===== config.mk =====
export PLATFORM = asap7
export DESIGN_NAME = rr_arbiter4_flat
export DESIGN_NICKNAME = d
export VERILOG_FILES = /design/src/rtl/rr_arbiter4_if.sv /design/src/rtl/rr_arbiter4.sv /design/src/flat_wrapper.sv
export SDC_FILE = /design/constraint.sdc
export NUM_CORES = 1
export LEC_CHECK = 0
export BUFFER_PORTS_ARGS = -buffer_cell BUFx4_ASAP7_75t_R
export CORE_ASPECT_RATIO = 0.5
export CORE_MARGIN = 2
export CORE_UTILIZATION = 45
export CORNER = BC
export CTS_BUF_LIST = BUFx4_ASAP7_75t_R
export CTS_CLUSTER_DIAMETER = 15
export DETAILED_ROUTE_END_ITERATION = 10
export PLACE_DENSITY = 0.69
export SYNTH_ARGS = -nofsm -noshare
export SYNTH_HDL_FRONTEND = slang
export SYNTH_SLANG_ARGS = --single-unit

===== constraint.sdc =====
# times in ps, capacitances in fF
create_clock -name clk -period 210 [get_ports clk]
set_clock_uncertainty 20 [all_clocks]
set_input_delay 21 -clock clk [delete_from_list [all_inputs] [get_ports clk]]
set_output_delay 21 -clock clk [all_outputs]
set_load 5 [all_outputs]

===== src/rtl/rr_arbiter4_if.sv =====
`default_nettype none
// ============================================================================
// Module      : rr_arbiter4_if
// Description : Request/grant bundle between four requesters and the
//               round-robin arbiter. The master side drives requests, the
//               slave side (the arbiter) returns the registered grant view.
// Revision    : 1.0 - initial release
// ============================================================================
interface rr_arbiter4_if;
    logic [3:0] req;
    logic [3:0] grant;
    logic [1:0] gnt_id;
    logic       busy;
    logic       expired;

    modport master (
        output req,
        input  grant,
        input  gnt_id,
        input  busy,
        input  expired
    );

    modport slave (
        input  req,
        output grant,
        output gnt_id,
        output busy,
        output expired
    );
endinterface
`default_nettype wire


===== src/rtl/rr_arbiter4.sv =====
`default_nettype none
// ============================================================================
// Module      : rr_arbiter4
// Description : Four-requester round-robin arbiter with a one-hot rotating
//               priority pointer, registered one-hot grant and a bounded
//               hold time per owner (forced preemption after MAX_HOLD cycles
//               while another requester waits).
// Revision    : 1.0 - initial release
// ============================================================================
module rr_arbiter4 #(
    parameter int unsigned MAX_HOLD = 8     // 1..15, fits the 4-bit hold counter
) (
    input  logic         clk,
    input  logic         reset,
    rr_arbiter4_if.slave bus
);

    localparam logic [3:0] c_MAX_HOLD = MAX_HOLD[3:0];

    typedef enum logic [0:0] {
        S_IDLE  = 1'b0,
        S_GRANT = 1'b1
    } state_t;

    state_t     r_state;
    logic [3:0] r_ptr;
    logic [3:0] r_grant;
    logic [1:0] r_gnt_id;
    logic [3:0] r_hold_cnt;
    logic       r_busy;
    logic       r_expired;

    // Returns {found, index} of the first set bit of r scanning upward from
    // start with wrap. Scanning the order backwards lets the earliest
    // candidate overwrite later ones.
    function automatic logic [2:0] f_search(input logic [3:0] r, input logic [1:0] start);
        logic [2:0] res;
        logic [1:0] idx;
        res = 3'b000;
        for (int k = 3; k >= 0; k--) begin
            idx = start + k[1:0];
            if (r[idx]) begin
                res = {1'b1, idx};
            end
        end
        return res;
    endfunction

    logic [1:0] w_ptr_idx;
    logic [1:0] w_next_ptr_idx;
    logic [3:0] w_next_ptr;
    logic [3:0] w_others;
    logic       w_owner_req;
    logic       w_at_limit;
    logic [2:0] w_idle_pick;
    logic [2:0] w_hand_pick;
    logic       w_idle_found;
    logic [1:0] w_idle_idx;
    logic       w_hand_found;
    logic [1:0] w_hand_idx;

    // Decode the one-hot pointer back into the index the search starts from.
    always_comb begin
        w_ptr_idx = 2'd0;
        for (int i = 0; i < 4; i++) begin
            if (r_ptr[i]) begin
                w_ptr_idx = i[1:0];
            end
        end
    end

    // On release or preemption the pointer advances past the owner and the
    // owner itself is excluded from the handoff search.
    assign w_next_ptr_idx = r_gnt_id + 2'd1;
    assign w_next_ptr     = 4'b0001 << w_next_ptr_idx;
    assign w_others       = bus.req & ~r_grant;
    assign w_owner_req    = |(bus.req & r_grant);
    assign w_at_limit     = (r_hold_cnt == c_MAX_HOLD);

    assign w_idle_pick  = f_search(bus.req, w_ptr_idx);
    assign w_hand_pick  = f_search(w_others, w_next_ptr_idx);
    assign w_idle_found = w_idle_pick[2];
    assign w_idle_idx   = w_idle_pick[1:0];
    assign w_hand_found = w_hand_pick[2];
    assign w_hand_idx   = w_hand_pick[1:0];

    // Arbitration state machine; every output is registered here.
    always_ff @(posedge clk) begin
        if (reset) begin
            r_state    <= S_IDLE;
            r_ptr      <= 4'b0001;
            r_grant    <= 4'b0000;
            r_gnt_id   <= 2'd0;
            r_hold_cnt <= 4'd0;
            r_busy     <= 1'b0;
            r_expired  <= 1'b0;
        end else begin
            r_expired <= 1'b0;
            if (r_state == S_IDLE) begin
                if (w_idle_found) begin
                    r_grant    <= 4'b0001 << w_idle_idx;
                    r_gnt_id   <= w_idle_idx;
                    r_hold_cnt <= 4'd1;
                    r_busy     <= 1'b1;
                    r_state    <= S_GRANT;
                end
            end else begin
                if (!w_owner_req) begin
                    // Owner released: hand off without an idle gap if possible.
                    r_ptr <= w_next_ptr;
                    if (w_hand_found) begin
                        r_grant    <= 4'b0001 << w_hand_idx;
                        r_gnt_id   <= w_hand_idx;
                        r_hold_cnt <= 4'd1;
                    end else begin
                        r_grant    <= 4'b0000;
                        r_gnt_id   <= 2'd0;
                        r_hold_cnt <= 4'd0;
                        r_busy     <= 1'b0;
                        r_state    <= S_IDLE;
                    end
                end else if (w_at_limit) begin
                    if (w_hand_found) begin
                        // Hold limit reached with someone waiting: preempt.
                        r_ptr      <= w_next_ptr;
                        r_grant    <= 4'b0001 << w_hand_idx;
                        r_gnt_id   <= w_hand_idx;
                        r_hold_cnt <= 4'd1;
                        r_expired  <= 1'b1;
                    end else begin
                        // Nobody waiting: keep the owner, restart its window.
                        r_hold_cnt <= 4'd1;
                    end
                end else begin
                    r_hold_cnt <= r_hold_cnt + 4'd1;
                end
            end
        end
    end

    assign bus.grant   = r_grant;
    assign bus.gnt_id  = r_gnt_id;
    assign bus.busy    = r_busy;
    assign bus.expired = r_expired;

endmodule
`default_nettype wire


===== src/flat_wrapper.sv =====
// flat-port wrapper written by rule: the top's interface ports become plain ports
module rr_arbiter4_flat 
#(
    parameter int unsigned MAX_HOLD = 8                                          
)
  (clk, reset, bus_req, bus_grant, bus_gnt_id, bus_busy, bus_expired);
  rr_arbiter4_if bus_i ();
  input  logic clk;
  input  logic reset;
  input wire logic [$bits(bus_i.req)-1:0] bus_req;
  output wire logic [$bits(bus_i.grant)-1:0] bus_grant;
  output wire logic [$bits(bus_i.gnt_id)-1:0] bus_gnt_id;
  output wire logic [$bits(bus_i.busy)-1:0] bus_busy;
  output wire logic [$bits(bus_i.expired)-1:0] bus_expired;
  assign bus_i.req = bus_req;
  assign bus_grant = bus_i.grant;
  assign bus_gnt_id = bus_i.gnt_id;
  assign bus_busy = bus_i.busy;
  assign bus_expired = bus_i.expired;
  rr_arbiter4 #(.MAX_HOLD(MAX_HOLD)) u_core (.clk(clk), .reset(reset), .bus(bus_i));
endmodule

### Word-level counts from Yosys, hierarchy flattened

Index checks and enable logic that the tools add are counted.

| storage, ports and cells | value |
|---|---|
| register bits after elaboration | 17 |
| output and inout bits | 8 |
| word-level logic and storage cells | 100 |

| cells by class | value |
|---|---|
| add/subtract/negate cells | 8 |
| $lt $le $gt $ge | 8 |
| equality and inequality tests | 7 |
| shift operators | 3 |
| muxes and demuxes | 55 |
| bitwise gates (word level) | 6 |
| reduce and logical (&&, ||, !) cells | 6 |

Operators with widths:

| operator | number |
|---|---|
| $mux 4 | 13 |
| $lt 2x3->1 const B | 8 |
| $mux 3 | 8 |
| $mux 1 | 18 |
| $bmux 1 s2 | 8 |
| $mux 2 | 8 |
| $shl 1x2->4 const A | 3 |
| $reduce_and 3->1 | 3 |
| $add 2x2->2 const B | 4 |
| $and 4x4->4 | 2 |
| $ne 2x2->1 const B | 4 |
| $reduce_or 4->1 | 2 |
| $add 2x1->2 const B | 3 |
| $ne 3x3->1 const B | 2 |
| $add 4x1->4 const B | 1 |
| $eq 4x4->1 const B | 1 |
| $not 4->4 | 1 |
| $not 1->1 | 3 |
| $reduce_bool 2->1 | 1 |

### Longest topological paths before layout

Gate-level depths: netlist of the first run.

| depth | value |
|---|---|
| depth after elaboration | 13 |
| gate-level depth with buffers | 8 |
| depth with buffers taken out | 7 |

### Worst setup path after synthesis of the first run

Ideal clock, no wire load.

| timing | value |
|---|---|
| path type | register to register |
| start point | register u_core.r_ptr[1] |
| end point | register u_core.r_grant[3], in the netlist u_core.bus.grant[3] |
| library setup time | 10.1 ps |
| arrival | 200.2 ps |
| slack | -20.3 ps |
| stages on the path, launching flop included | 8 |
| path buffers | 0 |
| path through | DFFHQNx1 > AND2x2 > AO21x1 > AO222x2 > AO21x1 > AO22x2 > AO221x1 > OA211x2 |

| between the ends | value |
|---|---|
| word-level cells in the longest chain between the ends | 13 |
| elaborated cells between the ends (all ways) | 23 |
| those cells by class | add/sub (3); shift (1); mux (17); reduce/logical (2) |

Ends and longest elaborated chain:

| element | line | source |
|---|---|---|
| start, declared | rr_arbiter4.sv:26 | `logic [3:0] r_ptr;` |
| start signal, assigned | rr_arbiter4.sv:110 | `r_ptr <= w_next_ptr;` |
| start signal, assigned | rr_arbiter4.sv:125 | `r_ptr <= w_next_ptr;` |
| $mux 1 (*) | rr_arbiter4.sv:66 | `if (r_ptr[i]) begin` |
| $mux 2 (*) (2 in series) | rr_arbiter4.sv:66 |  |
| $add 2x2->2 | rr_arbiter4.sv:41 | `idx = start + k[1:0];` |
| $bmux 1 s2 | rr_arbiter4.sv:42 | `if (r[idx]) begin` |
| $mux 1 (implied by the code) | rr_arbiter4.sv:42 |  |
| $mux 3 (3 in series) | rr_arbiter4.sv:42 |  |
| $mux 3 (*) | rr_arbiter4.sv:42 |  |
| $shl 1x2->4 | rr_arbiter4.sv:101 | `r_grant <= 4'b0001 << w_idle_idx;` |
| $mux 4 | rr_arbiter4.sv:100 | `if (w_idle_found) begin` |
| $mux 4 | rr_arbiter4.sv:99 | `if (r_state == S_IDLE) begin` |
| end signal, assigned | rr_arbiter4.sv:101 |  |
| end signal, assigned | rr_arbiter4.sv:112 | `r_grant <= 4'b0001 << w_hand_idx;` |
| end signal, assigned | rr_arbiter4.sv:126 | `r_grant <= 4'b0001 << w_hand_idx;` |
| end, declared | rr_arbiter4.sv:27 | `logic [3:0] r_grant;` |

Every way passes the cells marked *; elsewhere a longest branch is shown, timed or not. The select of a mux whose other input is x is not followed.
A chain may end at the register's enable or synchronous reset.

### Worst setup path in the final report of the first run

| timing | value |
|---|---|
| start point | register u_core.r_ptr[1] |
| end point | register u_core.r_grant[1], in the netlist u_core.bus.grant[1] |

The elaborated chain is that of the path after synthesis.

==> results of run 1 <==
layout make-up:
cell class	count	share of cell area [%]
Tap cell	30	3.65
Timing Repair Buffer	56	21.8
Sequential cell	16	19.5
Clock buffer	3	1.28
Multi-Input combinational cell	107	49.7
Inverter	21	4.08
worst reg2reg max path: cells and delay by family (launching register included):
kind	cells	stage delay, ps
AO/OA/AOI/OAI	6	145
flip-flops	1	48
buffers and inverters	1	16
per-layer routing:
metal	up-vias	global-route usage, %
M7	-	0
M6	0	0
M5	0	1.17
M4	15	1.83
M3	57	9.48
M2	815	10.1
M1	654	-
power by group:
part	switching [mW]	internal (mW)
sequential	0.0277	0.169
combinational	0.276	0.323
clock	0.0354	0.0344
total	0.339	0.526
worst min-delay path by stage:
stage	start	to	slack (ps)	cells after the start
after global routing	reset	u_core.r_hold_cnt[3]$_SDFFE_PP0P_	12	5
after detailed placement	reset	u_core.r_hold_cnt[2]$_SDFFE_PP0P_	23	2
after global placement	reset	u_core.r_hold_cnt[2]$_SDFFE_PP0P_	23	2
after floorplan	reset	u_core.bus.expired$_SDFF_PP0_	14	2
final	reset	u_core.r_hold_cnt[3]$_SDFFE_PP0P_	11	5
after CTS	reset	u_core.r_hold_cnt[3]$_SDFFE_PP0P_	10	5
cells by family (layout without fill, tap and decap cells):
| kind of cell | count (synthesis) | after routing | synth area share [%] |
|---|---|---|---|
| fa+ha+maj | 1 | 1 | 0.730 |
| buf+inv | 27 | 80 | 8.84 |
| simple gates | 50 | 50 | 26.6 |
| compound gates | 56 | 56 | 37.9 |
| flops | 16 | 16 | 26.0 |
stage by stage:
stage	instance area (um^2)	total power, mW	utilization (%)	TNS (ps)	setup slack (ps)
global placement	22.8	0.779	63.7	-103	-19.8
detailed placement	22.8	0.782	63.7	-103	-23.5
floorplan	18.0	0.618	-	-101	-19.8
global route	23.9	0.895	66.7	-101	-22.5
finish	23.9	0.866	66.7	-68.4	-18.6
CTS	23.5	0.857	65.6	-63.3	-16.9
cells in the final DEF, fill, tap and decap left out, types with 4 or more instances in the layout:
cell type	Yosys	final
BUFx4	1	16
NAND2x1	7	7
AND3x1	4	4
INVx1	21	17
AO22x2	4	4
OA211x2	4	4
OR4x1	4	4
NOR2x1	9	9
BUFx3	0	37
AND2x2	12	9
INVx2	0	4
AO221x1	5	5
DFFHQNx1	16	16
AO21x1	10	10
OA21x2	12	12
AO22x1	4	4
registers in the layout (all words and copies together) (netlist names):
signal	count
u_core.r_hold_cnt	4
u_core.bus.expired	1
u_core.bus.grant	4
u_core.bus.gnt_id	2
u_core.r_ptr	3
u_core.bus.busy	1
u_core.r_state	1
Yosys cell counts:
library cell  count  area [um^2]
INVx1            21        0.919
DFFHQNx1         16         4.67
AND2x2           12         1.05
OA21x2           12         1.22
AO21x1           10        0.875
NOR2x1            9        0.787
NAND2x1           7        0.612
AO221x1           5        0.729
AND3x1            4        0.350
AO22x1            4        0.525
AO22x2            4        0.583
OA211x2           4        0.467
OR4x1             4        0.408
AND4x1            3        0.306
AOI21x1           3        0.350
AOI22x1           3        0.437
OR3x1             3        0.262
AO21x2            2        0.204
AO221x2           2        0.321
AOI211x1          2        0.350
BUFx4f            2        0.233
NOR3x1            2        0.321
OAI21x1           2        0.233
OR2x2             2        0.175
AND4x2            1        0.117
AO222x2           1        0.175
AO32x1            1        0.117
BUFx2             1       0.0729
BUFx4             1        0.102
BUFx5             1        0.117
BUFx6f            1        0.146
MAJx2             1        0.131
NAND3x1           1        0.160
OA31x2            1        0.219
OR4x2             1        0.117
OR5x1             1        0.117
what timing repair did:
item                                    CTS  global route
endpoints found under the setup margin    7            12
pin swaps                                 2             9
setup buffers                             1             3
hold endpoints to repair                  9             0
hold buffers                              3             0
resized for setup                         1             5
==> metrics.log, run 1 <==
INFO  metric routed-via-count = 1541
INFO  metric ys_types = 36
INFO  metric vdd_ir_max = 6.71 mV
INFO  metric status = complete, but fails checks
INFO  metric critical_path.startpoint = u_core.r_ptr[1]$_SDFFE_PP0P_
INFO  metric fp-row-count = 15
INFO  metric route.top_layer_used = M5
INFO  metric maximum_buffer_depth_of_the_clock_tree = 2
INFO  metric final_net_count = 211
INFO  metric ios = 14
INFO  metric r2r_setup_slack = -19 ps
INFO  metric clk_pin_slew = 14 ps
INFO  metric final-hold-violation-count = 0
INFO  metric rsz_0062_raised_after_global_routing = true
INFO  metric initial_utilization = 50.1%
INFO  metric detail-route-antenna-nets = 0
INFO  metric initialDrtViolationCount = 27
INFO  metric worstReg2RegEnd = u_core.bus.grant[1]$_SDFFE_PP0P_
INFO  metric fmaxAchievable = 4.37 GHz
INFO  metric regToRegStartpoint = u_core.r_ptr[1]$_SDFFE_PP0P_
INFO  metric synthesis.instances = 150
INFO  metric cts_htree_levels = 1
INFO  metric cell_with_the_biggest_individual_delay_on_the_critical_path = DFFHQNx1
INFO  metric critPathTopFamily = compound AO/OA/AOI/OAI gates
INFO  metric setup-violations-final = 6
INFO  metric timing_max_transition_violations_final = 0
INFO  metric dr.pass1.iters = 3
INFO  metric drv_cap = 0
INFO  metric min_period_over_period = 109%
INFO  metric cellPowerDensity = 36200 nW/um^2
INFO  metric via_count_of_the_first_global_routing_pass = 1485
INFO  metric core_outline_area = 35.9 um^2
INFO  metric worst_setup_path_start_kind = register
INFO  metric gp_congestion = 0.609
INFO  metric drt_drc_violations_left = 0
INFO  metric synthesis.area_per_instance = 0.120 um^2
INFO  metric layout-area-overhead-vs-synth = 33.2%
INFO  metric reg2regPathDepth = 7
INFO  metric worstSetupEndpointType = register
INFO  metric layout.area.seq = 4.67 um^2
INFO  metric whs = 11.4 ps
INFO  metric worstPathRequired = 227 ps
INFO  metric hold_path_class = in2reg
INFO  metric failed_checks = setup timing
INFO  metric timing.critical_path.slowest_cell_delay = 48 ps
INFO  metric die_h = 8.47 um
INFO  metric postSynthRegisterBits = 16
INFO  metric non_filler_cells_in_the_finished_layout = 233
INFO  metric syn_nets = 156
INFO  metric global_route.overflow_total = 0
INFO  metric timing.critical_path.buf_inv = 1
INFO  metric m4WireLength = 28 um
INFO  metric multi_input_comb_area = 11.9 um^2
INFO  metric crit_chain = INVx1, AO21x1, AO222x2, AO21x1, AO22x2, AO221x1, OA211x2
INFO  metric grt_start_max_net_pins = 10
INFO  metric clockRootBuffer = BUFx4
INFO  metric port_buffers = 13
INFO  metric dp.cells = 223
INFO  metric layout_min_cycle_time = 229 ps
INFO  metric grt_first_pass_wirelength = 661 um
INFO  metric m3_wirelength = 185 um
INFO  metric worstMarginPinSlew = 36.6 ps
INFO  metric avgRoutedWirePerCell = 1.64 um
INFO  metric crit_type = reg2reg
INFO  metric cp-endpoint = u_core.bus.grant[1]$_SDFFE_PP0P_
INFO  metric routed_via_density = 6.61
INFO  metric design.die.area = 110 um^2
INFO  metric final_layout_size_suffix_gt1_share = 52.2%
INFO  metric insertion_delay = 37 ps
INFO  metric finalWirelength = 381 um
INFO  metric timing.slew.headroom = 88.6%
INFO  metric p_leak = 16.7 nW
INFO  metric tritoncts.num_buffers = 3
INFO  metric num-fill-cells = 201
INFO  metric timing.critical_path.mode_cell = AO21x1
INFO  metric cp.arrival = 246 ps
INFO  metric synth_seq_area_share = 26.0%
INFO  metric detail_route.wirelength.m2 = 158 um
INFO  metric fp.dieW = 12.9 um
INFO  metric detailed_place_hpwl = 306 um
INFO  metric cts_tree = done
INFO  metric path_depth = 7
INFO  metric timing.critical_path.fanout_max = 5
INFO  metric mappedNetlistArea = 18.0 um^2
INFO  metric num_antenna_cells = 0
INFO  metric synth.yosys.warnings = 1
INFO  metric sinks_on_the_clock_net = 16
INFO  metric track_usage = 4.67%
INFO  metric finalWorstSetupSlack = -18.6 ps
No activity file was read; power rests on OpenSTA's default activity.
==> run 2, diff against run 1 <==
==> constraint.sdc (replaced) <==
# times in ps, capacitances in fF
create_clock -name clk -period 210 [get_ports clk]
set_clock_uncertainty 20 [all_clocks]
set_input_delay 10.5 -clock clk [delete_from_list [all_inputs] [get_ports clk]]
set_output_delay 10.5 -clock clk [all_outputs]
set_load 5 [all_outputs]
==> run 2 against run 1 <==
The run still ends with setup timing unresolved. Critical endpoint unchanged. Sequential share of layout area up 0.097 points. Utilization down 0.12 points. Via count up 4.7%. Critical path type unchanged. Clock power down 1%. Cell count down 0.43%. Worst hold slack worse by 4.5 ps.
==> metrics.log, run 2 (synthesis results as in run 1) <==
INFO  metric regToRegStartpoint = u_core.r_ptr[1]$_SDFFE_PP0P_ (unchanged)
INFO  metric cts_htree_levels = 1 (unchanged)
INFO  metric initialDrtViolationCount = 13 (was 27)
INFO  metric grt_first_pass_wirelength = 654 um (was 661 um)
INFO  metric routed-via-count = 1614 (was 1541)
INFO  metric maximum_buffer_depth_of_the_clock_tree = 2 (unchanged)
INFO  metric layout-area-overhead-vs-synth = 32.9% (was 33.2%)
INFO  metric port_buffers = 13 (unchanged)
INFO  metric m3_wirelength = 185 um (unchanged)
INFO  metric layout.area.seq = 4.68 um^2 (was 4.67 um^2)
INFO  metric worstPathRequired = 227 ps (about the same)
INFO  metric drv_cap = 0 (unchanged)
INFO  metric crit_type = reg2reg (unchanged)
INFO  metric dp.cells = 220 (was 223)
INFO  metric detailed_place_hpwl = 303 um (was 306 um)
INFO  metric insertion_delay = 37 ps (about the same)
INFO  metric num_antenna_cells = 0 (unchanged)
INFO  metric critical_path.startpoint = u_core.r_ptr[1]$_SDFFE_PP0P_ (unchanged)
INFO  metric non_filler_cells_in_the_finished_layout = 232 (was 233)
INFO  metric clockRootBuffer = BUFx4 (unchanged)
INFO  metric design_power_total = 0.877 mW (was 0.866 mW)
INFO  metric worst_setup_path_start_kind = register (unchanged)
INFO  metric finalWorstSetupSlack = -19.7 ps (was -18.6 ps)
INFO  metric initial_utilization = 50.1% (unchanged)
INFO  metric num-fill-cells = 201 (unchanged)
INFO  metric vdd_ir_max = 6.95 mV (was 6.71 mV)
INFO  metric min_period_over_period = 109% (about the same)
INFO  metric die_h = 8.47 um (unchanged)
INFO  metric fp-row-count = 15 (unchanged)
INFO  metric cp.arrival = 246 ps (about the same)
INFO  metric sinks_on_the_clock_net = 16 (unchanged)
INFO  metric cellPowerDensity = 36700 nW/um^2 (was 36200 nW/um^2)
INFO  metric dr.pass1.iters = 2 (was 3)
INFO  metric routed_via_density = 6.96 (was 6.61)
INFO  metric final-hold-violation-count = 0 (unchanged)
INFO  metric design.die.area = 110 um^2 (unchanged)
INFO  metric finalWirelength = 385 um (was 381 um)
INFO  metric m4WireLength = 36 um (was 28 um)
INFO  metric layout_min_cycle_time = 230 ps (was 229 ps)
INFO  metric layout_commonest_cell = BUFx3 (unchanged)
INFO  metric drt_drc_violations_left = 0 (unchanged)
INFO  metric worstMarginPinSlew = 37.9 ps (was 36.6 ps)
INFO  metric fp.dieW = 12.9 um (unchanged)
INFO  metric detail_route.wirelength.m2 = 157 um (was 158 um)
INFO  metric detail-route-antenna-nets = 0 (unchanged)
INFO  metric gp_congestion = 0.592 (was 0.609)
INFO  metric avgRoutedWirePerCell = 1.66 um (was 1.64 um)
INFO  metric ios = 14 (unchanged)
INFO  metric p_leak = 16.6 nW (was 16.7 nW)
INFO  metric timing_max_transition_violations_final = 0 (unchanged)
INFO  metric final_layout_size_suffix_gt1_share = 53.5% (was 52.2%)
INFO  metric setup-violations-final = 6 (unchanged)
INFO  metric failed_checks = setup timing (unchanged)
INFO  metric min_from = reset (unchanged)
INFO  metric clk_pin_slew = 14 ps (about the same)
INFO  metric layout_common_cells = BUFx3 (35), BUFx4 (16), INVx1 (15), DFFHQNx1 (15), OA21x2 (12) (was BUFx3 (37), INVx1 (17), BUFx4 (16), DFFHQNx1 (16), OA21x2 (12))
INFO  metric cts_tree = done (unchanged)
INFO  metric hold_path_class = in2reg (unchanged)
INFO  metric whs = 6.84 ps (was 11.4 ps)
INFO  metric timing.critical_path.fanout_max = 5 (unchanged)
INFO  metric grt_start_max_net_pins = 11 (was 10)
INFO  metric global_route.overflow_total = 0 (unchanged)
INFO  metric timing.slew.headroom = 88.2% (was 88.6%)
INFO  metric rsz_0062_raised_after_global_routing = true (unchanged)
INFO  metric tritoncts.num_buffers = 3 (unchanged)
INFO  metric worstSetupEndpointType = register (unchanged)
INFO  metric multi_input_comb_area = 11.8 um^2 (was 11.9 um^2)
INFO  metric fmaxAchievable = 4.35 GHz (was 4.37 GHz)
INFO  metric final_net_count = 210 (was 211)
INFO  metric track_usage = 4.50% (was 4.67%)
INFO  metric core_outline_area = 35.9 um^2 (unchanged)
INFO  metric status = complete, but fails checks (unchanged)
INFO  metric via_count_of_the_first_global_routing_pass = 1464 (was 1485)
run 2: through the flow:
stage	worst slack [ps]	cell area (um^2)	utilization [%]	TNS [ps]
floorplan	-19.8	18.0	-	-101
global placement	-22.0	22.6	63.0	-111
detailed placement	-26.4	22.6	63.0	-116
CTS	-17.8	23.7	66.0	-55.1
global route	-23.4	23.9	66.6	-91.8
finish	-19.7	23.9	66.6	-70.6
run 2: path summary, 6_finish.rpt:
path / depth (start not counted) / to / slack (ps)
max reg2reg: 7 / u_core.bus.grant[1]$_SDFFE_PP0P_ / -20
min reg2reg: 2 / u_core.bus.busy$_SDFFE_PP0P_ / 32
min: 5 / u_core.bus.grant[2]$_SDFFE_PP0P_ / 7
max: 7 / u_core.bus.grant[1]$_SDFFE_PP0P_ / -20
run 2: final cells by class:
class	instances	share of cell area [%]
Multi-Input combinational cell	107	49.5
Timing Repair Buffer	55	21.7
Sequential cell	16	19.6
Inverter	21	4.21
Tap cell	30	3.66
Clock buffer	3	1.28
run 2: power breakdown:
| part | internal (mW) | switching [mW] | leakage [nW] |
|---|---|---|---|
| combinational | 0.331 | 0.278 | 13.7 |
| clock | 0.0344 | 0.0347 | 0.228 |
| sequential | 0.170 | 0.0282 | 2.63 |
| total | 0.536 | 0.341 | 16.6 |
run 2: critical path: stages (launching register included):
cell and delay (ps):
DFFHQNx2 49, AND2x2 20, AO21x1 18, AO222x2 34, AO21x1 17, AO22x2 24
AO221x1 22, OA211x2 25
run 2: what timing repair did:
action | in CTS | in global routing
setup endpoints to repair | 7 | 8
hold endpoints to repair | 13 | 0
resized for setup | 4 | 4
pin swaps | 3 | 10
hold buffers | 3 | 0
setup buffers | 4 | 2
run 2: layer usage:
layer	vias to the layer above	global-route usage [%]	part of all wire [%]
M5	0	0.586	1.6
M2	865	9.92	41
M1	652	-	-
M3	86	9.43	48
M6	0	0	0
M7	-	0	0
M4	11	1.68	9.4
